The PDK used here is IHP SG13G2 with a modified .lib file: the timing, capacitance and power values were changed, while the .lef, .gds and wire RC files are unchanged. All results below are for the modified .lib, and differ from what the original PDK gives.

$ cat src/rtl/data_mem_pkg.sv
// -----------------------------------------------------------------------------
// data_mem_pkg
// Shared definitions for the data_mem arbitration slice: memory geometry,
// arbiter priority states and the port identifiers carried by the read-return
// tag.
// -----------------------------------------------------------------------------
package data_mem_pkg;

  localparam int ADDR_W = 11;
  localparam int DATA_W = 32;

  typedef enum logic {
    P_PRIO = 1'b0,
    D_PRIO = 1'b1
  } arb_state_t;

  localparam logic PORT_P = 1'b0;
  localparam logic PORT_D = 1'b1;

endpackage

$ cat src/rtl/data_mem_rd_return.sv
// -----------------------------------------------------------------------------
// data_mem_rd_return
// Tracks the single outstanding read issued to data_mem, raises the owning
// port's rvalid in the following cycle, and keeps a per-port hold register so
// each port's rdata stays stable between its own returns.
//
// Ports
//   clock         system clock, rising edge
//   reset_n       synchronous active-low reset
//   rd_issue      a read was granted this cycle
//   rd_port       owner of that read (PORT_P / PORT_D)
//   mem_out_data  registered read data from data_mem
//   p_rvalid      pipeline read data valid
//   p_rdata       pipeline read data
//   d_rvalid      debug read data valid
//   d_rdata       debug read data
// -----------------------------------------------------------------------------
module data_mem_rd_return
  import data_mem_pkg::*;
#(
  parameter int DATA_W = data_mem_pkg::DATA_W
) (
  input  logic              clock,
  input  logic              reset_n,
  input  logic              rd_issue,
  input  logic              rd_port,
  input  logic [DATA_W-1:0] mem_out_data,
  output logic              p_rvalid,
  output logic [DATA_W-1:0] p_rdata,
  output logic              d_rvalid,
  output logic [DATA_W-1:0] d_rdata
);

  logic              rd_vld_q;
  logic              rd_tag_q;
  logic [DATA_W-1:0] p_hold_q;
  logic [DATA_W-1:0] d_hold_q;

  // A return already in flight is suppressed while reset is asserted so that
  // it is never presented to the requester.
  always_comb begin
    p_rvalid = reset_n & rd_vld_q & (rd_tag_q == PORT_P);
    d_rvalid = reset_n & rd_vld_q & (rd_tag_q == PORT_D);
    p_rdata  = p_rvalid ? mem_out_data : p_hold_q;
    d_rdata  = d_rvalid ? mem_out_data : d_hold_q;
  end

  // Return stage: tag registered at the grant edge, data captured at the end
  // of the return cycle.
  always_ff @(posedge clock) begin
    if (!reset_n) begin
      rd_vld_q <= 1'b0;
      rd_tag_q <= PORT_P;
      p_hold_q <= '0;
      d_hold_q <= '0;
    end else begin
      rd_vld_q <= rd_issue;
      rd_tag_q <= rd_port;
      if (p_rvalid) p_hold_q <= mem_out_data;
      if (d_rvalid) d_hold_q <= mem_out_data;
    end
  end

endmodule

$ cat src/rtl/data_mem_arbiter.sv
// -----------------------------------------------------------------------------
// data_mem_arbiter
// Shares the single-port data_mem between the pipeline MEM stage (P, fixed
// priority) and the debug/loader port (D). A starvation counter hands D one
// guaranteed grant after STARVE_LIMIT consecutive refused cycles.
//
// Ports
//   clock, reset_n                    clock / synchronous active-low reset
//   p_req, p_write, p_addr, p_wdata   pipeline request
//   p_gnt, p_stall                    pipeline grant (comb) / stall
//   p_rvalid, p_rdata                 pipeline read return
//   d_req, d_write, d_addr, d_wdata   debug request
//   d_gnt                             debug grant (comb)
//   d_rvalid, d_rdata                 debug read return
//   mem_address, mem_in_data,
//   mem_write                         to data_mem
//   mem_out_data                      from data_mem (registered read)
// -----------------------------------------------------------------------------
module data_mem_arbiter
  import data_mem_pkg::*;
#(
  parameter int ADDR_W       = data_mem_pkg::ADDR_W,
  parameter int DATA_W       = data_mem_pkg::DATA_W,
  parameter int STARVE_LIMIT = 8
) (
  input  logic              clock,
  input  logic              reset_n,
  input  logic              p_req,
  input  logic              p_write,
  input  logic [ADDR_W-1:0] p_addr,
  input  logic [DATA_W-1:0] p_wdata,
  output logic              p_gnt,
  output logic              p_stall,
  output logic              p_rvalid,
  output logic [DATA_W-1:0] p_rdata,
  input  logic              d_req,
  input  logic              d_write,
  input  logic [ADDR_W-1:0] d_addr,
  input  logic [DATA_W-1:0] d_wdata,
  output logic              d_gnt,
  output logic              d_rvalid,
  output logic [DATA_W-1:0] d_rdata,
  output logic [ADDR_W-1:0] mem_address,
  output logic [DATA_W-1:0] mem_in_data,
  output logic              mem_write,
  input  logic [DATA_W-1:0] mem_out_data
);

  localparam logic [7:0] STARVE_MAX = 8'(STARVE_LIMIT - 1);

  arb_state_t state_q, state_d;
  logic [7:0] starve_q, starve_d;
  logic       d_refused;
  logic       rd_issue;
  logic       rd_port;

  // Grants: nothing is granted while reset is held, so no write can slip
  // into the memory during reset.
  always_comb begin
    p_gnt = 1'b0;
    d_gnt = 1'b0;
    if (reset_n) begin
      case (state_q)
        P_PRIO: begin
          p_gnt = p_req;
          d_gnt = d_req & ~p_req;
        end
        D_PRIO: begin
          d_gnt = d_req;
          p_gnt = p_req & ~d_req;
        end
        default: begin
          p_gnt = 1'b0;
          d_gnt = 1'b0;
        end
      endcase
    end
  end

  assign p_stall   = p_req & ~p_gnt;
  assign d_refused = d_req & ~d_gnt;

  // Next state and starvation count. D_PRIO lasts one cycle at most: D is
  // either granted there or has withdrawn its request.
  always_comb begin
    state_d  = state_q;
    starve_d = starve_q;
    if (!d_refused) begin
      starve_d = '0;
    end else if (starve_q < STARVE_MAX) begin
      starve_d = starve_q + 8'd1;
    end
    case (state_q)
      P_PRIO: if (d_refused && (starve_q == STARVE_MAX)) state_d = D_PRIO;
      D_PRIO: if (d_gnt || !d_req) state_d = P_PRIO;
      default: state_d = P_PRIO;
    endcase
  end

  always_ff @(posedge clock) begin
    if (!reset_n) begin
      state_q  <= P_PRIO;
      starve_q <= '0;
    end else begin
      state_q  <= state_d;
      starve_q <= starve_d;
    end
  end

  // Memory mux: with no grant, P's address is presented as a harmless read.
  always_comb begin
    if (d_gnt) begin
      mem_address = d_addr;
      mem_in_data = d_wdata;
      mem_write   = d_write;
    end else begin
      mem_address = p_addr;
      mem_in_data = p_wdata;
      mem_write   = p_gnt & p_write;
    end
  end

  assign rd_issue = (p_gnt & ~p_write) | (d_gnt & ~d_write);
  assign rd_port  = d_gnt ? PORT_D : PORT_P;

  data_mem_rd_return #(
    .DATA_W (DATA_W)
  ) u_rd_return (
    .clock        (clock),
    .reset_n      (reset_n),
    .rd_issue     (rd_issue),
    .rd_port      (rd_port),
    .mem_out_data (mem_out_data),
    .p_rvalid     (p_rvalid),
    .p_rdata      (p_rdata),
    .d_rvalid     (d_rvalid),
    .d_rdata      (d_rdata)
  );

endmodule

$ cat config.mk
export PLATFORM = ihp-sg13g2
export DESIGN_NAME = data_mem_arbiter
export DESIGN_NICKNAME = d
export VERILOG_FILES = /design/src/rtl/data_mem_pkg.sv /design/src/rtl/data_mem_rd_return.sv /design/src/rtl/data_mem_arbiter.sv
export SDC_FILE = /design/constraint.sdc
export NUM_CORES = 1
export LEC_CHECK = 0
export ABC_AREA = 1
export BUFFER_PORTS_ARGS = -buffer_cell sg13g2_buf_2
export CORE_MARGIN = 30
export CORE_UTILIZATION = 40
export DETAILED_ROUTE_END_ITERATION = 8
export GPL_TIMING_DRIVEN = 0
export LIB_FILES = /design/modified/sg13g2_stdcell_typ_1p20V_25C.lib
export PLACE_DENSITY = 0.79
export SYNTH_ARGS = -nofsm -noshare
export SYNTH_HDL_FRONTEND = slang
export SYNTH_SLANG_ARGS = --single-unit
$ cat constraint.sdc
create_clock -name clock -period 1.9 [get_ports clock]
set_input_delay 0.285 -clock clock [delete_from_list [all_inputs] [get_ports clock]]
set_output_delay 0.285 -clock clock [all_outputs]
set_load 0.005 [all_outputs]
$ cat ihp-sg13g2_excerpts/config.mk
# Excerpt of ihp-sg13g2/config.mk
# A value set with ?= is a default, which the design's own settings replace.
export DONT_USE_CELLS += \
sg13g2_lgcp_1 \
sg13g2_sighold \
sg13g2_slgcp_1 \
sg13g2_dfrbp_2
export IO_PLACER_V ?= Metal2
export IO_PLACER_H ?= Metal3
export CORE_MARGIN ?= 17.5
export PLACE_DENSITY ?= 0.65
export MIN_ROUTING_LAYER    ?= Metal2
export MAX_ROUTING_LAYER    ?= Metal5
$ cat ihp-sg13g2_excerpts/tech.lef
# Excerpt of ihp-sg13g2/lef/sg13g2_tech.lef
LAYER Metal2
  TYPE ROUTING ;
  DIRECTION VERTICAL ;
  PITCH 0.48 ;
  WIDTH 0.20 ;
END Metal2
LAYER Metal3
  TYPE ROUTING ;
  DIRECTION HORIZONTAL ;
  PITCH 0.42 ;
  WIDTH 0.20 ;
END Metal3
LAYER Metal4
  TYPE ROUTING ;
  DIRECTION VERTICAL ;
  PITCH 0.48 ;
  WIDTH 0.20 ;
END Metal4
LAYER Metal5
  TYPE ROUTING ;
  DIRECTION HORIZONTAL ;
  PITCH 0.42 ;
  WIDTH 0.20 ;
END Metal5
# Excerpt of ihp-sg13g2/lef/sg13g2_stdcell.lef
SITE CoreSite
  CLASS CORE ;
  SIZE 0.48 BY 3.78 ;
END CoreSite
$ cat ihp-sg13g2_excerpts/setRC.tcl
# Excerpt of ihp-sg13g2/setRC.tcl
# kohm/um and pF/um, for estimates until the routed wires are extracted.
set_layer_rc -layer Metal2 -resistance 2.53519E-03 -capacitance 1.69121E-04
set_layer_rc -layer Metal3 -resistance 1.54329E-03 -capacitance 1.82832E-04
set_layer_rc -layer Metal4 -resistance 6.31424E-04 -capacitance 1.66454E-04
set_layer_rc -layer Metal5 -resistance 6.84051E-04 -capacitance 8.57431E-05
set_wire_rc -signal -resistance 2.07259E-03 -capacitance 1.73072E-04
set_wire_rc -clock -resistance 2.48603E-03 -capacitance 1.44812E-04
$ cat ihp-sg13g2_excerpts/modified/cells.lib
/* modified .lib: these are not the original PDK's values */
/* Excerpt of the modified library that the flow read. Cells: for some kinds of gate, the type with
   the most instances after synthesis (run 1). It also covers part of the worst setup path after
   layout (run 1). Some of that path's arcs have their delay table, with only the index points near
   the path's slews and loads. Where several tables fit an arc's edges, the slowest sets its delay;
   tables that set no delay on this path are left out. Further tables are examples, with their first
   few index points only. Other cells, attributes and tables are omitted. */
/* /design/modified/sg13g2_stdcell_typ_1p20V_25C.lib (modified) */
library (sg13g2_stdcell_typ_1p20V_25C) {
  delay_model : table_lookup;
  capacitive_load_unit (1,pf);
  leakage_power_unit : "1pW";
  time_unit : "1ns";
  voltage_unit : "1V";
  nom_voltage : 1.2;
  power_lut_template (POWER_7x7ds1) {
    variable_1 : input_transition_time;
    variable_2 : total_output_net_capacitance;
  }
  lu_table_template (TIMING_DELAY_7x7ds1) {
    variable_1 : input_net_transition;
    variable_2 : total_output_net_capacitance;
  }
  power_lut_template (passive_POWER_7x1ds1) {
    variable_1 : input_transition_time;
  }
  cell (sg13g2_a22oi_1) {
    area : 10.8486;
    cell_leakage_power : 172.193;
    pin (Y) {
      direction : "output";
      function : "!((A1*A2)+(B1*B2))";
      timing () {
        related_pin : "A1";
        timing_sense : negative_unate;
        timing_type : combinational;
        cell_rise (TIMING_DELAY_7x7ds1) {
          index_1 ("0.0186, 0.0966, 0.174");
          index_2 ("0.001, 0.0234");
          values ( \
            "0.0611051, 0.209671", \
            "0.0926916, 0.247307", \
            "0.111475, 0.278634" \
          );
        }
      }
    }
    pin (A1) {
      direction : "input";
      capacitance : 0.00291739;
    }
    pin (A2) {
      direction : "input";
      capacitance : 0.00290995;
    }
    pin (B1) {
      direction : "input";
      capacitance : 0.0028556;
    }
    pin (B2) {
      direction : "input";
      capacitance : 0.00283447;
    }
  }
  cell (sg13g2_buf_2) {
    area : 9.072;
    pin (X) {
      direction : "output";
      function : "A";
      timing () {
        related_pin : "A";
        timing_sense : positive_unate;
        timing_type : combinational;
        cell_fall (TIMING_DELAY_7x7ds1) {
          index_1 ("0.0186, 0.0966");
          index_2 ("0.001, 0.0468");
          values ( \
            "0.0531115, 0.106634", \
            "0.084676, 0.13933" \
          );
        }
      }
    }
    pin (A) {
      direction : "input";
      capacitance : 0.00185967;
    }
  }
  cell (sg13g2_buf_8) {
    area : 23.5872;
    cell_leakage_power : 644.202;
    pin (X) {
      direction : "output";
      function : "A";
    }
    pin (A) {
      direction : "input";
      capacitance : 0.0060817;
    }
  }
  cell (sg13g2_dfrbpq_1) {
    area : 48.9888;
    cell_leakage_power : 433.939;
    pin (Q) {
      direction : "output";
      function : "IQ";
      timing () {
        related_pin : "CLK";
        timing_sense : non_unate;
        timing_type : rising_edge;
        cell_rise (TIMING_DELAY_7x7ds1) {
          index_1 ("0.0186, 0.0966, 0.174");
          index_2 ("0.001, 0.0234, 0.039");
          values ( \
            "0.167254, 0.237065, 0.283413", \
            "0.207455, 0.277881, 0.324353", \
            "0.234921, 0.305218, 0.351678" \
          );
        }
      }
    }
    pin (CLK) {
      direction : "input";
      capacitance : 0.00232653;
      internal_power () {
        rise_power (passive_POWER_7x1ds1) {
          index_1 ("0.0186, 0.0966");
          values ( \
            "0.0117096, 0.0113001" \
          );
        }
      }
    }
    pin (D) {
      direction : "input";
      capacitance : 0.00119248;
    }
    pin (RESET_B) {
      direction : "input";
      capacitance : 0.00427279;
    }
    ff (IQ,IQN) {
      clear : "RESET_B'";
      clocked_on : "CLK";
      next_state : "D";
    }
  }
  cell (sg13g2_inv_1) {
    area : 5.4432;
    cell_leakage_power : 37.8019;
    pin (Y) {
      direction : "output";
      function : "!(A)";
      timing () {
        related_pin : "A";
        timing_sense : negative_unate;
        timing_type : combinational;
        cell_rise (TIMING_DELAY_7x7ds1) {
          index_1 ("0.0186, 0.0966, 0.174");
          index_2 ("0.001, 0.0234, 0.039");
          values ( \
            "0.0172743, 0.0713134, 0.107635", \
            "0.0334601, 0.106998, 0.144767", \
            "0.0415458, 0.135265, 0.177439" \
          );
        }
      }
    }
    pin (A) {
      direction : "input";
      capacitance : 0.00192119;
    }
  }
  cell (sg13g2_mux2_1) {
    area : 18.144;
    cell_leakage_power : 189.681;
    pin (X) {
      direction : "output";
      function : "(!S*A0)+(S*A1)";
      timing () {
        related_pin : "S";
        timing_sense : negative_unate;
        timing_type : combinational;
        when : "(A0 * !A1)";
        cell_fall (TIMING_DELAY_7x7ds1) {
          index_1 ("0.0966, 0.174, 0.3294");
          index_2 ("0.001, 0.0234");
          values ( \
            "0.130714, 0.180878", \
            "0.146882, 0.196956", \
            "0.170074, 0.22022" \
          );
        }
      }
      internal_power () {
        related_pin : "S";
        rise_power (POWER_7x7ds1) {
          index_1 ("0.0186, 0.0966, 0.174");
          index_2 ("0.001, 0.0234, 0.039");
          values ( \
            "0.00662604, 0.00690388, 0.00692396", \
            "0.00655936, 0.00682311, 0.00686574", \
            "0.00653659, 0.00674865, 0.00679362" \
          );
        }
      }
    }
    pin (A0) {
      direction : "input";
      capacitance : 0.00214102;
    }
    pin (A1) {
      direction : "input";
      capacitance : 0.00222115;
    }
    pin (S) {
      direction : "input";
      capacitance : 0.00388874;
    }
  }
  cell (sg13g2_nor2_1) {
    area : 7.2576;
    cell_leakage_power : 60.5342;
    pin (Y) {
      direction : "output";
      function : "!(A+B)";
      internal_power () {
        related_pin : "B";
        rise_power (POWER_7x7ds1) {
          index_1 ("0.0186, 0.0966");
          index_2 ("0.001, 0.0234, 0.039");
          values ( \
            "0.0015888, 0.00188597, 0.00188775", \
            "0.00152947, 0.00170581, 0.00173107" \
          );
        }
      }
    }
    pin (A) {
      direction : "input";
      capacitance : 0.00252376;
    }
    pin (B) {
      direction : "input";
      capacitance : 0.00242282;
    }
  }
  cell (sg13g2_nor2_2) {
    area : 10.8864;
    pin (Y) {
      direction : "output";
      function : "!(A+B)";
      timing () {
        related_pin : "A";
        timing_sense : negative_unate;
        timing_type : combinational;
        cell_rise (TIMING_DELAY_7x7ds1) {
          index_1 ("0.0186, 0.0966");
          index_2 ("0.001, 0.0234");
          values ( \
            "0.0323036, 0.0870865", \
            "0.051437, 0.112256" \
          );
        }
      }
    }
    pin (A) {
      direction : "input";
      capacitance : 0.00481676;
    }
    pin (B) {
      direction : "input";
      capacitance : 0.00465159;
    }
  }
  cell (sg13g2_o21ai_1) {
    area : 9.072;
    cell_leakage_power : 155.767;
    pin (Y) {
      direction : "output";
      function : "!((A1+A2)*B1)";
      timing () {
        related_pin : "A1";
        timing_sense : negative_unate;
        timing_type : combinational;
        cell_rise (TIMING_DELAY_7x7ds1) {
          index_1 ("0.0186, 0.0966, 0.174");
          index_2 ("0.001, 0.0234");
          values ( \
            "0.05481, 0.183374", \
            "0.0781856, 0.209946", \
            "0.0933849, 0.232687" \
          );
        }
      }
    }
    pin (A1) {
      direction : "input";
      capacitance : 0.00289953;
    }
    pin (A2) {
      direction : "input";
      capacitance : 0.00287292;
    }
    pin (B1) {
      direction : "input";
      capacitance : 0.00276028;
    }
  }
  cell (sg13g2_tiehi) {
    area : 7.2576;
    cell_leakage_power : 44.1302;
    pin (L_HI) {
      direction : "output";
      function : "1";
    }
  }
}
Results with the modified .lib:
Yosys cells after proc, flatten, opt, wreduce, memory -nomap -nowiden
Cells that the tools add are included.
{"block": "word_totals", "register_bits": 75, "input_bits": 124}
{"block": "op_classes", "add_sub_neg": 1, "n_lt_le_gt_ge": 1, "n_eq_ne": 1, "n_mux": 13, "n_bitwise": 19, "reduce_logical": 4}
{"operator": "$mux 32", "n": 3}
{"operator": "$mux 11", "n": 1}
{"operator": "$and 1x1->1", "n": 10}
{"operator": "$add 8x1->8 const B", "n": 1}
{"operator": "$eq 8x3->1 const B", "n": 1}
{"operator": "$lt 8x3->1 const B", "n": 1}
{"operator": "$not 1->1", "n": 8}
{"operator": "$mux 1", "n": 6}
{"operator": "$pmux 1 s2", "n": 3}
{"operator": "$reduce_and 2->1", "n": 1}
{"operator": "$logic_and 1x1->1", "n": 1}
{"operator": "$logic_not 1->1", "n": 1}
{"operator": "$logic_or 1x1->1", "n": 1}
{"operator": "$or 1x1->1", "n": 1}

Depth between registers and ports, before layout
Gate-level depths: netlist (run 1).
{"block": "logic_depth", "ltp_word": 9, "depth_mapped": 9, "ltp_nobuf": 8}

By module
A second synthesis (run 1) with hierarchy kept.
{"block": "unflattened", "cells_unflattened": 490, "area_unflattened_um2": 8052.2}
{"module": "data_mem_rd_return", "n_inst": 1, "cells_each": 387, "area_each_um2": 6236.1}
{"module": "data_mem_arbiter", "n_inst": 1, "cells_each": 103, "area_each_um2": 1816.1}

Least setup slack after synthesis (run 1)
No wires, ideal clock.
{"block": "synth_timing", "path_type": "input-to-output", "startpoint": "input port d_req", "endpoint": "output port mem_address[1]", "arrival_time_ns": 0.671, "slack_ns": 0.944, "cell_stages": 7, "path_buffers": 2, "cell_sequence": "inv_1 -> nor2_2 -> inv_2 -> nor2_2 -> buf_16 -> buf_16 -> mux2_1"}
{"block": "synth_via", "elab_chain_cells": 4}
{"element": "from (decl)", "line_no": "data_mem_arbiter.sv:36", "rtl": "input logic d_req,"}
{"element": "$and 1x1->1", "line_no": "data_mem_arbiter.sv:66", "rtl": "d_gnt = d_req & ~p_req;"}
{"element": "$pmux 1 s2 (*)", "line_no": "data_mem_arbiter.sv:63", "rtl": "case (state_q)"}
{"element": "$mux 1 (*)", "line_no": "data_mem_arbiter.sv:62", "rtl": "if (reset_n) begin"}
{"element": "named net d_gnt", "line_no": "data_mem_arbiter.sv:40", "rtl": "output logic d_gnt,"}
{"element": "$mux 11 (*)", "line_no": "data_mem_arbiter.sv:112", "rtl": "if (d_gnt) begin"}
{"element": "to (decl)", "line_no": "data_mem_arbiter.sv:43", "rtl": "output logic [ADDR_W-1:0] mem_address,"}
The timed path passes the listed nets; every way through them passes the cells marked *.

Worst setup path in the final report (run 1)
{"block": "layout_timing", "startpoint": "register state_q", "endpoint": "output port mem_in_data[3]"}
{"block": "layout_via", "elab_chain_cells": 4}
{"element": "from (decl)", "line_no": "data_mem_arbiter.sv:51", "rtl": "arb_state_t state_q, state_d;"}
{"element": "from (signal assigned)", "line_no": "data_mem_arbiter.sv:105", "rtl": "state_q <= state_d;"}
{"element": "$not 1->1", "line_no": "data_mem_arbiter.sv:63"}
{"element": "$pmux 1 s2 (*)", "line_no": "data_mem_arbiter.sv:63"}
{"element": "$mux 1 (*)", "line_no": "data_mem_arbiter.sv:62"}
{"element": "$mux 32 (*)", "line_no": "data_mem_arbiter.sv:112"}
{"element": "to (decl)", "line_no": "data_mem_arbiter.sv:44", "rtl": "output logic [DATA_W-1:0] mem_in_data,"}
Every way passes the cells marked *; elsewhere a longest branch is shown, timed or not.

Use of the excerpt's cells after synthesis (run 1)
{"cell": "nor2_1", "n": 136, "total_area_um2": 987.0}
{"cell": "dfrbpq_1", "n": 75, "total_area_um2": 3674.2}
{"cell": "nor2_2", "n": 67, "total_area_um2": 729.4}
{"cell": "mux2_1", "n": 43, "total_area_um2": 780.2}
{"cell": "buf_8", "n": 14, "total_area_um2": 330.2}
{"cell": "inv_1", "n": 14, "total_area_um2": 76.2}
{"cell": "buf_2", "n": 5, "total_area_um2": 45.4}
{"cell": "a22oi_1", "n": 2, "total_area_um2": 21.7}
{"cell": "o21ai_1", "n": 2, "total_area_um2": 18.1}
{"cell": "tiehi", "n": 1, "total_area_um2": 7.3}
{"cell": "types not in the excerpt (11)", "n": 95, "total_area_um2": 1507.8}
{"cell": "all cells", "n": 454, "total_area_um2": 8177.4}

Cell delays on the worst setup path of the routed design (run 1)
Extracted parasitics: loads include the wires, and delays are computed at the effective capacitance, not at the whole load.
{"block": "layout_launch", "path_type": "reg-to-output", "launch_clk_at_ns": 0.2081}
{"cell": "dfrbpq_1", "pins": "CLK -> Q", "edge_in_out": "rise -> rise", "input_wire_delay_ns": 0.0000, "in_slew_ns": 0.0209, "load_cap_pF": 0.0089, "arc_delay_ns": 0.1932, "t_out_ns": 0.4012}
{"cell": "nor2_2", "pins": "A -> Y", "edge_in_out": "rise -> fall", "input_wire_delay_ns": 0.0001, "in_slew_ns": 0.0492, "load_cap_pF": 0.0107, "arc_delay_ns": 0.0394, "t_out_ns": 0.4407}
{"cell": "nor2_2", "pins": "A -> Y", "edge_in_out": "fall -> rise", "input_wire_delay_ns": 0.0001, "in_slew_ns": 0.0264, "load_cap_pF": 0.0144, "arc_delay_ns": 0.0672, "t_out_ns": 0.5080}
{"cell": "buf_16", "pins": "A -> X", "edge_in_out": "rise -> rise", "input_wire_delay_ns": 0.0001, "in_slew_ns": 0.0609, "load_cap_pF": 0.0136, "arc_delay_ns": 0.0686, "t_out_ns": 0.5767}
{"cell": "buf_1", "pins": "A -> X", "edge_in_out": "rise -> rise", "input_wire_delay_ns": 0.0002, "in_slew_ns": 0.0170, "load_cap_pF": 0.0791, "arc_delay_ns": 0.2343, "t_out_ns": 0.8112}
{"cell": "buf_16", "pins": "A -> X", "edge_in_out": "rise -> rise", "input_wire_delay_ns": 0.0007, "in_slew_ns": 0.2827, "load_cap_pF": 0.0140, "arc_delay_ns": 0.1267, "t_out_ns": 0.9386}
{"cell": "buf_1", "pins": "A -> X", "edge_in_out": "rise -> rise", "input_wire_delay_ns": 0.0002, "in_slew_ns": 0.0265, "load_cap_pF": 0.0433, "arc_delay_ns": 0.1512, "t_out_ns": 1.0900}
{"cell": "mux2_1", "pins": "S -> X", "edge_in_out": "rise -> fall", "input_wire_delay_ns": 0.0007, "in_slew_ns": 0.1577, "load_cap_pF": 0.0059, "arc_delay_ns": 0.1543, "t_out_ns": 1.2451}
{"cell": "buf_2", "pins": "A -> X", "edge_in_out": "fall -> fall", "input_wire_delay_ns": 0.0001, "in_slew_ns": 0.0318, "load_cap_pF": 0.0162, "arc_delay_ns": 0.0761, "t_out_ns": 1.3213}
{"block": "layout_path_end", "arrival_time_ns": 1.3217, "required_ns": 1.6150, "slack_ns": 0.2933}

Results with the modified .lib:
==> metrics.log, run 1 <==
[metrics] depth of the worst register-to-register path: 9
[metrics] primary flip-flop cell chosen by synthesis mapping: dfrbpq_1
[metrics] global-route wire length before repair: 36.6 mm
[metrics] fraction of synthesized cell area in xor and xnor cells: 0
[metrics] net switching power of the design: 663 uW
[metrics] setup repair after global routing missed its margin: false
[metrics] row cnt: 37
[metrics] weighted congestion reported at the end of routability-driven placement: between 0.6 and 0.7
[metrics] TritonCTS clock tree: done
[metrics] vias in the first global route: 4471
[metrics] share of the synthesized area in compound gates (AO/OA/AOI/OAI): 0.00598
[metrics] nature of the critical path startpoint: flop
[metrics] highest achievable clock rate: 622 MHz
[metrics] initial core utilization: 0.410
[metrics] final period demand of the worst path: ~1.6 ns
[metrics] portion of the clock cycle consumed by the worst path in the final layout: 0.846
[metrics] final-layout fill cell count: roughly 1100
[metrics] critical register-to-register path endpoint: u_rd_return.d_hold_q[11]
[metrics] Die X: 203 um
[metrics] number of max-fanout violations in the final report: 1
[metrics] total global-route track usage: 0.0829
[metrics] Max VDD drop: between 0.004 and 0.005 V
[metrics] Total Nets Final: 932
[metrics] Cell Pwr Density: about 370 mW/mm^2
[metrics] Logic pwr share: 0.093
[metrics] First-pass DRT Iterations: 4
[metrics] gate count after technology mapping: around 450
[metrics] number of hold-slack violations in the final timing report: 0
[metrics] Detailed Route Iter0 Violations: 174
[metrics] Root Buffer: buf_8
[metrics] vias after detailed routing: 4111
[metrics] switching part of the total power: 0.151
[metrics] Die Outline Area: between 0.04 and 0.05 sq mm
[metrics] post-synthesis mux area share: 0.0954
[metrics] data arrival at the endpoint of the critical path: approximately 1.3 ns
[metrics] Cell Int Power: ~3700 uW
[metrics] post-detailed-route DRC marker count: 0
[metrics] Port Buf Inserts: 236
[metrics] average cell area after synthesis: approximately 18 sq um
[metrics] violated checks: fanout limit
[metrics] clock edge transition at the registers on the reported setup and hold paths: 0.02 ns
[metrics] count of different cell masters after synthesis: 21
[metrics] total number of clock tree sinks: 75
[metrics] commonest cells after routing, fill and taps aside: 241 x buf_2, 136 x nor2_1, 75 x dfrbpq_1, 75 x tiehi, 67 x nor2_2
[metrics] data required time at the worst endpoint: around 1.6 ns
[metrics] Clock Power Share: 0.376
[metrics] worst min path class: input pin to flop
[metrics] Yosys warning count: 1
[metrics] Worst Hold Launch: mem_out_data[20]
[metrics] largest family of logic cells by synthesized area: simple AND/OR/NAND/NOR gates
[metrics] ratio of cells with drive above 1 in the final layout: 0.517
[metrics] well-tap cell count: 0
[metrics] depth of the worst hold-timing path: 3
[metrics] total negative slack for setup checks: 0 ns
[metrics] Routed Antenna Nets: 0
[metrics] sequential share of power: 0.532
[metrics] number of diodes added for antenna fixing: 0
[metrics] critical path capture point type: primary output
[metrics] maximum level of the CTS H-tree: 4
[metrics] CTS Hold Bufs: 0
[metrics] Post-Syn Area: around 0.0082 sq mm
[metrics] DR vias/cell: between 5 and 6
[metrics] clock skew after layout: a little over 0.009 ns
[metrics] buffer count from post-CTS setup fixing: 0
[metrics] clock buffer count from CTS: 17
[metrics] core area: ~0.02 sq mm
[metrics] number of antenna violations at the first check in global routing: 0
[metrics] origin of the critical flop-to-flop path: u_rd_return.rd_vld_q
[metrics] post-cts gate resize count: 0
[metrics] Worst Hold Path EP: u_rd_return.p_hold_q[20]
[metrics] Reg2Reg Setup Slack: 0.99 ns
[metrics] run status: complete, but fails checks
[metrics] most common cell after layout, fill and taps aside: buf_2
[metrics] clock buffer depth: 2
[metrics] category of the most critical setup path: flop to primary output
[metrics] static leakage: 0.471 uW
[metrics] aggregate routed wire length: between 20 and 30 mm
[metrics] utilization of the core after routing: 0.595
[metrics] Final Max Slew Viols: 0
[metrics] Least-Margin Pin Slew: roughly 0.28 ns
[metrics] average wire per cell in the routed design: 32.0 um
[metrics] flops & latches, synth: 75
[metrics] height of the die: between 200 and 250 um
[metrics] share of synthesized cell area in and, or, nand and nor gates: 0.353
[metrics] count of final setup violators: 0
[metrics] maximum net fanout on the critical path: 8
[metrics] Maximum Capacitance Violations: 0
[metrics] maximum number of pins on one net before global-route repair: 17
[metrics] Syn-to-layout area delta: 45.0%
[metrics] global route total overflow: 0
[metrics] Ports: roughly 240
[metrics] share of synthesized area occupied by flip-flops and latches: 0.449
[metrics] total half-perimeter wirelength after legalization and detailed placement: around 23 mm
[metrics] relative slew slack: 0.887
[metrics] clock insertion delay at the later pin of the skew report: roughly 0.22 ns
[metrics] overall power after layout: 4380 uW
==> power groups by stage <==
stage               clock network, uW  registers, uW  logic (uW)
floorplan                           0           2340         176
global placement                    0           2350         387
detailed placement                  0           2350         409
CTS                              1680           2330         411
global route                     1730           2330         450
finish                           1650           2330         407
==> worst max-delay path, stage by stage (launching register included) <==
cell	delay [ns]
dfrbpq_1	0.19
nor2_2	0.04
nor2_2	0.07
buf_16	0.07
buf_1	0.23
buf_16	0.13
buf_1	0.15
mux2_1	0.15
buf_2	0.08
==> cell type report <==
cell class / instances / area [sq um] / share of cell area
multi-input cells: 331 / 3710 / 0.313
flip-flops and latches: 75 / 3670 / 0.310
repair buffers: 261 / 2320 / 0.196
clock buffers: 22 / 822 / 0.0693
plain buffers: 26 / 631 / 0.0532
tie cells: 75 / 544 / 0.0459
inverters: 21 / 152 / 0.0129
==> cell usage after synthesis, types with 2 or more instances <==
cell type / instances / share of area
buf_8: 14 / 0.040
inv_8: 2 / 0.0044
nor2_2: 67 / 0.089
inv_2: 4 / 0.0036
inv_1: 14 / 0.0093
nor3_2: 60 / 0.12
dfrbpq_1: 75 / 0.45
nor2_1: 136 / 0.12
nor2b_1: 8 / 0.0089
buf_4: 2 / 0.0036
o21ai_1: 2 / 0.0022
buf_2: 5 / 0.0055
nor3_1: 10 / 0.011
buf_16: 5 / 0.028
a22oi_1: 2 / 0.0027
mux2_1: 43 / 0.095
==> worst max path at each step <==
stage | from | to | slack, ns
6_report | state_q | mem_in_data[3] | 0.29
5_1_grt | state_q | mem_in_data[11] | 0.22
4_1_cts | state_q | mem_in_data[30] | 0.27
3_5_place_dp | d_req | mem_in_data[11] | 0.31
3_3_place_gp | reset_n | mem_in_data[30] | 0.79
2_1_floorplan | d_req | mem_address[1] | 0.94
==> cells by family (layout without fill, tap and decap cells) <==
family / count (synthesis) / in the layout
simple gates: 283 / 283
flops: 75 / 75
buf+inv: 47 / 330
mux: 43 / 43
compound gates: 5 / 5
other cells: 1 / 75
==> flip-flops by register name (all words and copies together), names as in the netlist <==
| name | count |
|---|---|
| u_rd_return.d_hold_q | 32 |
| u_rd_return.p_hold_q | 32 |
| starve_q | 8 |
| state_q | 1 |
| u_rd_return.rd_tag_q | 1 |
| u_rd_return.rd_vld_q | 1 |
==> per-layer routing <==
metal | wire [um] | vias to the layer above | track usage | part of all wire
Metal1 | - | 2165 | - | -
Metal2 | 14700 | 1853 | 0.216 | 0.57
Metal3 | 10300 | 93 | 0.119 | 0.40
Metal4 | 927 | 0 | 0.00760 | 0.036
Metal5 | 0 | - | 0 | 0
==> through the flow <==
step           hold slack [ns]  worst slack (ns)  area [sq um]  instances
6_report                 0.241             0.293         11900        811
5_1_grt                  0.215             0.219         11900        811
4_1_cts                  0.229             0.274         11900        811
3_5_place_dp             0.264             0.309         11000        789
3_3_place_gp             0.263             0.789         10900        764
2_1_floorplan            0.254             0.944          8710        528
Power figures use the tool's default switching activity.
==> run 2, diff against run 1 <==
- PLACE_DENSITY: 0.79 -> 0.82
- clock period: 1.9 -> 1.3 ns (I/O delays scaled with it)
Results with the modified .lib:
==> run 2 against run 1 <==
The flow still finishes with violations (fanout limit). Flip-flop and latch count is the same. Utilization grew 0.23 points. Combinational power grew 47%. Critical path type unchanged. Final area grew 0.38%. Register-to-register slack lost 0.54 ns. Sequential share of layout area shrank 0.12 points. Largest power group unchanged. Non-clock buffer count is the same. Worst hold slack lost 0.089 ns. Sequential power grew 46%. Clock skew shrank 0.0034 ns. Highest routed layer unchanged. Clock power grew 45%.
==> metrics.log, run 2 (synthesized netlist as in run 1, its figures left out) <==
[metrics] run status: complete, but fails checks
[metrics] violated checks: fanout limit
[metrics] total half-perimeter wirelength after legalization and detailed placement: 21.5 mm (-5.4%)
[metrics] weighted congestion reported at the end of routability-driven placement: 0.679 (+1.2%)
[metrics] category of the most critical setup path: flop to primary output
[metrics] Max VDD drop: 0.00550 V (+25%)
[metrics] data arrival at the endpoint of the critical path: 1.02 ns (-0.30 ns)
[metrics] depth of the worst register-to-register path: 8 (-1)
[metrics] clock insertion delay at the later pin of the skew report: 0.22 ns (about the same)
[metrics] total number of clock tree sinks: 75 (unchanged)
[metrics] maximum level of the CTS H-tree: 4 (unchanged)
[metrics] total negative slack for setup checks: 0 ns (unchanged)
[metrics] row cnt: 37 (unchanged)
[metrics] total global-route track usage: 0.0789 (-0.00407)
[metrics] portion of the clock cycle consumed by the worst path in the final layout: 0.933
[metrics] Ports: 237 (unchanged)
[metrics] depth of the worst hold-timing path: 3 (unchanged)
[metrics] number of hold-slack violations in the final timing report: 0 (unchanged)
[metrics] Root Buffer: buf_8
[metrics] clock buffer depth: 2 (unchanged)
[metrics] origin of the critical flop-to-flop path: u_rd_return.rd_vld_q
[metrics] nature of the critical path startpoint: flop
[metrics] Die X: 203 um (unchanged)
[metrics] global route total overflow: 0 (unchanged)
[metrics] clock buffer count from CTS: 17 (unchanged)
[metrics] maximum net fanout on the critical path: 8 (unchanged)
[metrics] clock skew after layout: 0.00575 ns (-0.00336 ns)
[metrics] Worst Hold Path EP: u_rd_return.p_hold_q[15]
[metrics] number of diodes added for antenna fixing: 0 (unchanged)
[metrics] static leakage: 0.471 uW (about the same)
[metrics] Cell Pwr Density: 537 mW/mm^2 (+45%)
[metrics] Syn-to-layout area delta: 45.6%
[metrics] relative slew slack: 0.913 (+0.0261)
[metrics] buffer count from post-CTS setup fixing: 0 (unchanged)
[metrics] critical register-to-register path endpoint: u_rd_return.d_hold_q[24]
[metrics] Least-Margin Pin Slew: 0.217 ns (-0.0655 ns)
[metrics] number of max-fanout violations in the final report: 1 (unchanged)
[metrics] Routed Antenna Nets: 0 (unchanged)
[metrics] # placed instances: 789 (unchanged)
[metrics] clock edge transition at the registers on the reported setup and hold paths: 0.02 ns (about the same)
[metrics] WHS: 0.152 ns (-0.0895 ns)
[metrics] maximum number of pins on one net before global-route repair: 17 (unchanged)
[metrics] most common cell after layout, fill and taps aside: buf_2
[metrics] worst min path class: input pin to flop
[metrics] highest achievable clock rate: 825 MHz
[metrics] Maximum Capacitance Violations: 0 (unchanged)
[metrics] height of the die: 203 um (unchanged)
[metrics] well-tap cell count: 0 (unchanged)
[metrics] vias in the first global route: 4388 (-1.9%)
[metrics] commonest cells after routing, fill and taps aside: 253 x buf_2, 136 x nor2_1, 75 x dfrbpq_1, 75 x tiehi, 67 x nor2_2
[metrics] core area: 0.0199 sq mm (unchanged)
[metrics] Final Max Slew Viols: 0 (unchanged)
[metrics] aggregate routed wire length: 24.8 mm (-4.2%)
[metrics] First-pass DRT Iterations: 4 (unchanged)
[metrics] vias after detailed routing: 4067 (-1.1%)
[metrics] Reg2Reg Setup Slack: 0.45 ns (-0.54 ns)
[metrics] final period demand of the worst path: approximately 1.2 ns
[metrics] data required time at the worst endpoint: 1.11 ns (-0.51 ns)
[metrics] TritonCTS clock tree: done
[metrics] global-route wire length before repair: 35.0 mm (-4.4%)
[metrics] ratio of cells with drive above 1 in the final layout: 0.534 (+0.0173)
[metrics] DR vias/cell: 5.01 (-1.1%)
[metrics] number of antenna violations at the first check in global routing: 0 (unchanged)
[metrics] minimum setup slack after placement: -0.0317 ns (-0.341 ns)
[metrics] post-route non-filler standard cell count: 811 (unchanged)
[metrics] post-detailed-route DRC marker count: 0 (unchanged)
[metrics] worst path setup slack after routing: 0.0877 ns (-0.206 ns)
[metrics] Total Nets Final: 932 (unchanged)
[metrics] count of final setup violators: 0 (unchanged)
[metrics] setup repair after global routing missed its margin: false
[metrics] Worst Hold Launch: mem_out_data[15]
[metrics] Die Outline Area: 0.0412 sq mm (unchanged)
[metrics] Port Buf Inserts: 236 (unchanged)
[metrics] initial core utilization: 0.410 (unchanged)
[metrics] CTS Hold Bufs: 0 (unchanged)
[metrics] average wire per cell in the routed design: 30.6 um (-4.2%)
[metrics] top flop regs: u_rd_return.d_hold_q x32, u_rd_return.p_hold_q x32, starve_q x8
[metrics] Detailed Route Iter0 Violations: 126 (-28%)
[metrics] critical path capture point type: primary output
## run 2: changes by cell type in the layout (fill, tap and decap cells not counted)
cell   previous run  this run
buf_1            25        11
buf_2           241       253
buf_4             7         8
buf_8            15        16
## run 2: worst max-delay path: stages (launching register included)
cell and delay [ns]:
dfrbpq_1 0.20, nor2_2 0.04, nor2_2 0.06, buf_16 0.07, buf_8 0.07, buf_16 0.06
buf_2 0.11, mux2_1 0.13, buf_2 0.07
## run 2: how the worst max path moves through the flow
stage,cells after the start,end,slack [ns],from
6_report,8,mem_address[0],0.09,state_q
4_1_cts,10,d_rdata[18],0.007,u_rd_return.rd_vld_q
3_3_place_gp,9,mem_in_data[7],0.37,reset_n
3_5_place_dp,11,mem_in_data[22],-0.03,reset_n
2_1_floorplan,7,mem_address[1],0.52,d_req
5_1_grt,9,d_rdata[23],0.02,u_rd_return.rd_vld_q
## run 2: per-stage QoR
stage | power, uW | util | area, sq um
after floorplan | 3680 | - | 8710
after global routing | 6570 | 0.597 | 11900
after detailed placement | 4020 | 0.554 | 11000
final | 6390 | 0.597 | 11900
after CTS | 6420 | 0.595 | 11900
after global placement | 4000 | 0.544 | 10900
## run 2: layer usage
metal / vias up / GRT usage / wire length (um)
Metal2: 1860 / 0.181 / 12500
Metal1: 2161 / - / -
Metal3: 46 / 0.138 / 12000
Metal5: - / 0 / 0
Metal4: 0 / 0.000738 / 289
## run 2: cell type report
type	instances	area, sq um
fill	1067	8030
multi-input combinational	331	3710
sequential	75	3670
timing repair buffer	261	2370
clock buffer	22	822
buffer	26	631
tie	75	544
inverter	21	152
## run 2: power by group
| group | switching (uW) | internal [uW] |
|---|---|---|
| clock network | 645 | 1740 |
| logic | 299 | 299 |
| registers | 8.89 | 3400 |
| total | 952 | 5440 |
## run 2: what timing repair did
action,CTS,global route
endpoints found under the setup margin,16,61
gates resized for setup,4,13
pin swaps,0,0
==> run 3, diff against run 2 <==
- SETUP_SLACK_MARGIN: unset -> 0.4
Results with the modified .lib:
==> run 3 against run 2 <==
The run still ends with fanout limit unresolved. First-iteration DRC count up 100%. Final area up 19%. Global-route usage up 0.74 points. Maximum frequency down 1.5%. Die area unchanged. Total power up 2.8%. Critical path depth up 7. Sequential share of layout area down 4.9 points. Routed wire length up 18%. Final cell count up 16%. Clock power about the same. Largest power group unchanged. Highest routed layer unchanged.
==> metrics.log, run 3 (synthesized netlist as in run 1, its figures left out) <==
[metrics] global route total overflow: 0 (unchanged)
[metrics] final-layout fill cell count: 846 (-21%)
[metrics] Ports: 237 (unchanged)
[metrics] vias in the first global route: 4789 (+9.1%)
[metrics] total half-perimeter wirelength after legalization and detailed placement: 21.5 mm (unchanged)
[metrics] data required time at the worst endpoint: 1.38 ns (+0.27 ns)
[metrics] clock edge transition at the registers on the reported setup and hold paths: 0.02 ns (about the same)
[metrics] weighted congestion reported at the end of routability-driven placement: 0.679 (unchanged)
[metrics] Port Buf Inserts: 236 (unchanged)
[metrics] core area: 0.0199 sq mm (unchanged)
[metrics] row cnt: 37 (unchanged)
[metrics] Least-Margin Pin Slew: 0.197 ns (-0.0198 ns)
[metrics] clock buffer depth: 2 (unchanged)
[metrics] total number of clock tree sinks: 75 (unchanged)
[metrics] count of final setup violators: 0 (unchanged)
[metrics] maximum level of the CTS H-tree: 4 (unchanged)
[metrics] average wire per cell in the routed design: 31.1 um (+1.7%)
[metrics] worst min path class: input pin to flop
[metrics] TritonCTS clock tree: done
[metrics] initial core utilization: 0.410 (unchanged)
[metrics] WHS: 0.154 ns (+0.00211 ns)
[metrics] Cell Pwr Density: 464 mW/mm^2 (-14%)
[metrics] clock skew after layout: 0.00603 ns (+0.000278 ns)
[metrics] total global-route track usage: 0.0863 (+0.00742)
[metrics] aggregate routed wire length: 29.3 mm (+18%)
[metrics] First-pass DRT Iterations: 4 (unchanged)
[metrics] nature of the critical path startpoint: flop
[metrics] final period demand of the worst path: 1.23 ns (+0.0184 ns)
[metrics] utilization of the core after routing: 0.711 (+0.114)
[metrics] Max stage delay on crit path: 0.20 ns (about the same)
[metrics] depth of the worst register-to-register path: 15 (+7)
[metrics] post-detailed-route DRC marker count: 0 (unchanged)
[metrics] Metal2 routed wirelength after detailed routing: 15.2 mm (+21%)
[metrics] Total Nets Final: 1063 (+14%)
[metrics] maximum number of pins on one net before global-route repair: 17 (unchanged)
[metrics] well-tap cell count: 0 (unchanged)
[metrics] top flop regs: u_rd_return.d_hold_q x32, u_rd_return.p_hold_q x32, starve_q x8
[metrics] setup repair after global routing missed its margin: true
[metrics] ratio of cells with drive above 1 in the final layout: 0.556 (+0.0224)
[metrics] Routed Antenna Nets: 0 (unchanged)
[metrics] Final Max Slew Viols: 0 (unchanged)
[metrics] slowest cell on the critical path: dfrbpq_2
[metrics] CTS Hold Bufs: 0 (unchanged)
[metrics] clock insertion delay at the later pin of the skew report: 0.22 ns (about the same)
[metrics] worst path setup slack after routing: 0.0693 ns (-0.0184 ns)
[metrics] Metal4 wirelength from detailed routing: 1.05 mm (+260%)
[metrics] number of antenna violations at the first check in global routing: 0 (unchanged)
[metrics] number of hold-slack violations in the final timing report: 0 (unchanged)
[metrics] DR vias/cell: 5.08 (+1.3%)
[metrics] Root Buffer: buf_8
[metrics] Worst path most repeated cell: buf_1
[metrics] cells traversed along the worst timing path: nor2_2 -> buf_1 -> buf_1 -> buf_2 -> buf_1 -> buf_1 -> buf_1 -> buf_2 -> buf_2 -> buf_8 -> nor2b_2 -> inv_2 -> buf_8 -> buf_1 -> nor2b_1
[metrics] area occupied by multi-input gates: 0.00393 sq mm (+5.8%)
[metrics] Detailed Route Iter0 Violations: 256 (+100%)
[metrics] height of the die: 203 um (unchanged)
[metrics] number of diodes added for antenna fixing: 0 (unchanged)
[metrics] static leakage: 0.422 uW (-10%)
[metrics] portion of the clock cycle consumed by the worst path in the final layout: 0.947 (+0.0142)
[metrics] global-route wire length before repair: 38.5 mm (+10%)
[metrics] minimum setup slack after placement: -0.0317 ns (unchanged)
[metrics] commonest cells after routing, fill and taps aside: 244 x buf_2, 119 x nor2_2, 110 x buf_1
[metrics] category of the most critical setup path: flop to flop
[metrics] maximum net fanout on the critical path: 7 (-1)
[metrics] Maximum Capacitance Violations: 0 (unchanged)
[metrics] run status: complete, but fails checks
[metrics] number of max-fanout violations in the final report: 1 (unchanged)
[metrics] critical path capture point type: flop
[metrics] data arrival at the endpoint of the critical path: 1.31 ns (+0.29 ns)
[metrics] Detail Route Metal3 WL: 13.1 mm (+8.7%)
[metrics] most common cell after layout, fill and taps aside: buf_2
[metrics] highest achievable clock rate: 813 MHz (-1.5%)
[metrics] Die X: 203 um (unchanged)
[metrics] Max VDD drop: 0.00846 V (+54%)
[metrics] Die Outline Area: 0.0412 sq mm (unchanged)
[metrics] clock buffer count from CTS: 17 (unchanged)
[metrics] vias after detailed routing: 4783 (+18%)
[metrics] Sequential Area: 0.00368 sq mm (about the same)
[metrics] depth of the worst hold-timing path: 3 (unchanged)
[metrics] Syn-to-layout area delta: 73.3%
[metrics] relative slew slack: 0.921 (+0.00790)
[metrics] violated checks: fanout limit
-- run 3: cell types whose count changed in the layout (fill, tap and decap cells not counted), sizes merged --
| cell | before | now |
|---|---|---|
| buf | 309 | 440 |
-- run 3: worst max-delay path: cells and delay by family (launching register included) --
kind                   cells  cell delay, ns
flip-flops                 1            0.20
buffers and inverters     12            0.70
AND/OR/NAND/NOR            3            0.19
-- run 3: path summary, 6_finish.rpt --
check | startpoint | endpoint | slack, ns
worst max-delay path | state_q | starve_q[7] | 0.07
worst min-delay path | mem_out_data[26] | u_rd_return.p_hold_q[26] | 0.15
worst max register to register | state_q | starve_q[7] | 0.07
worst min register to register | starve_q[6] | starve_q[6] | 0.28
-- run 3: metrics by stage --
step           power, uW  instances  cell area [sq um]  setup TNS (ns)
6_report            6580        942              14200               0
5_1_grt             6750        942              14200               0
3_5_place_dp        4020        789              11000          -0.360
4_1_cts             6510        891              13300               0
2_1_floorplan       3680        528               8710               0
3_3_place_gp        4000        764              10900               0
-- run 3: area by class of cell --
type	instances	share of cell area
Sequential cell	75	0.259
Clock buffer	22	0.0580
Buffer	26	0.0538
Inverter	21	0.0109
Multi-Input combinational cell	331	0.277
Tie cell	75	0.0384
Timing Repair Buffer	392	0.302
-- run 3: layer usage --
layer,up-vias,part of all wire,global-route usage
Metal5,-,0,0
Metal2,2224,0.52,0.206
Metal1,2425,-,-
Metal3,134,0.45,0.145
Metal4,0,0.036,0.000949
-- run 3: what timing repair did --
item / 4_1_cts / 5_1_grt
pin swaps: 55 / 74
cloned: 0 / 0
setup buffers: 80 / 51
endpoints found under the hold margin: 0 / 0
endpoints found under the setup margin: 139 / 160
resized for setup: 104 / 81
-- run 3: power breakdown --
| group | internal [uW] | switching [uW] |
|---|---|---|
| combinational | 417 | 343 |
| clock | 1740 | 662 |
| sequential | 3400 | 11.0 |
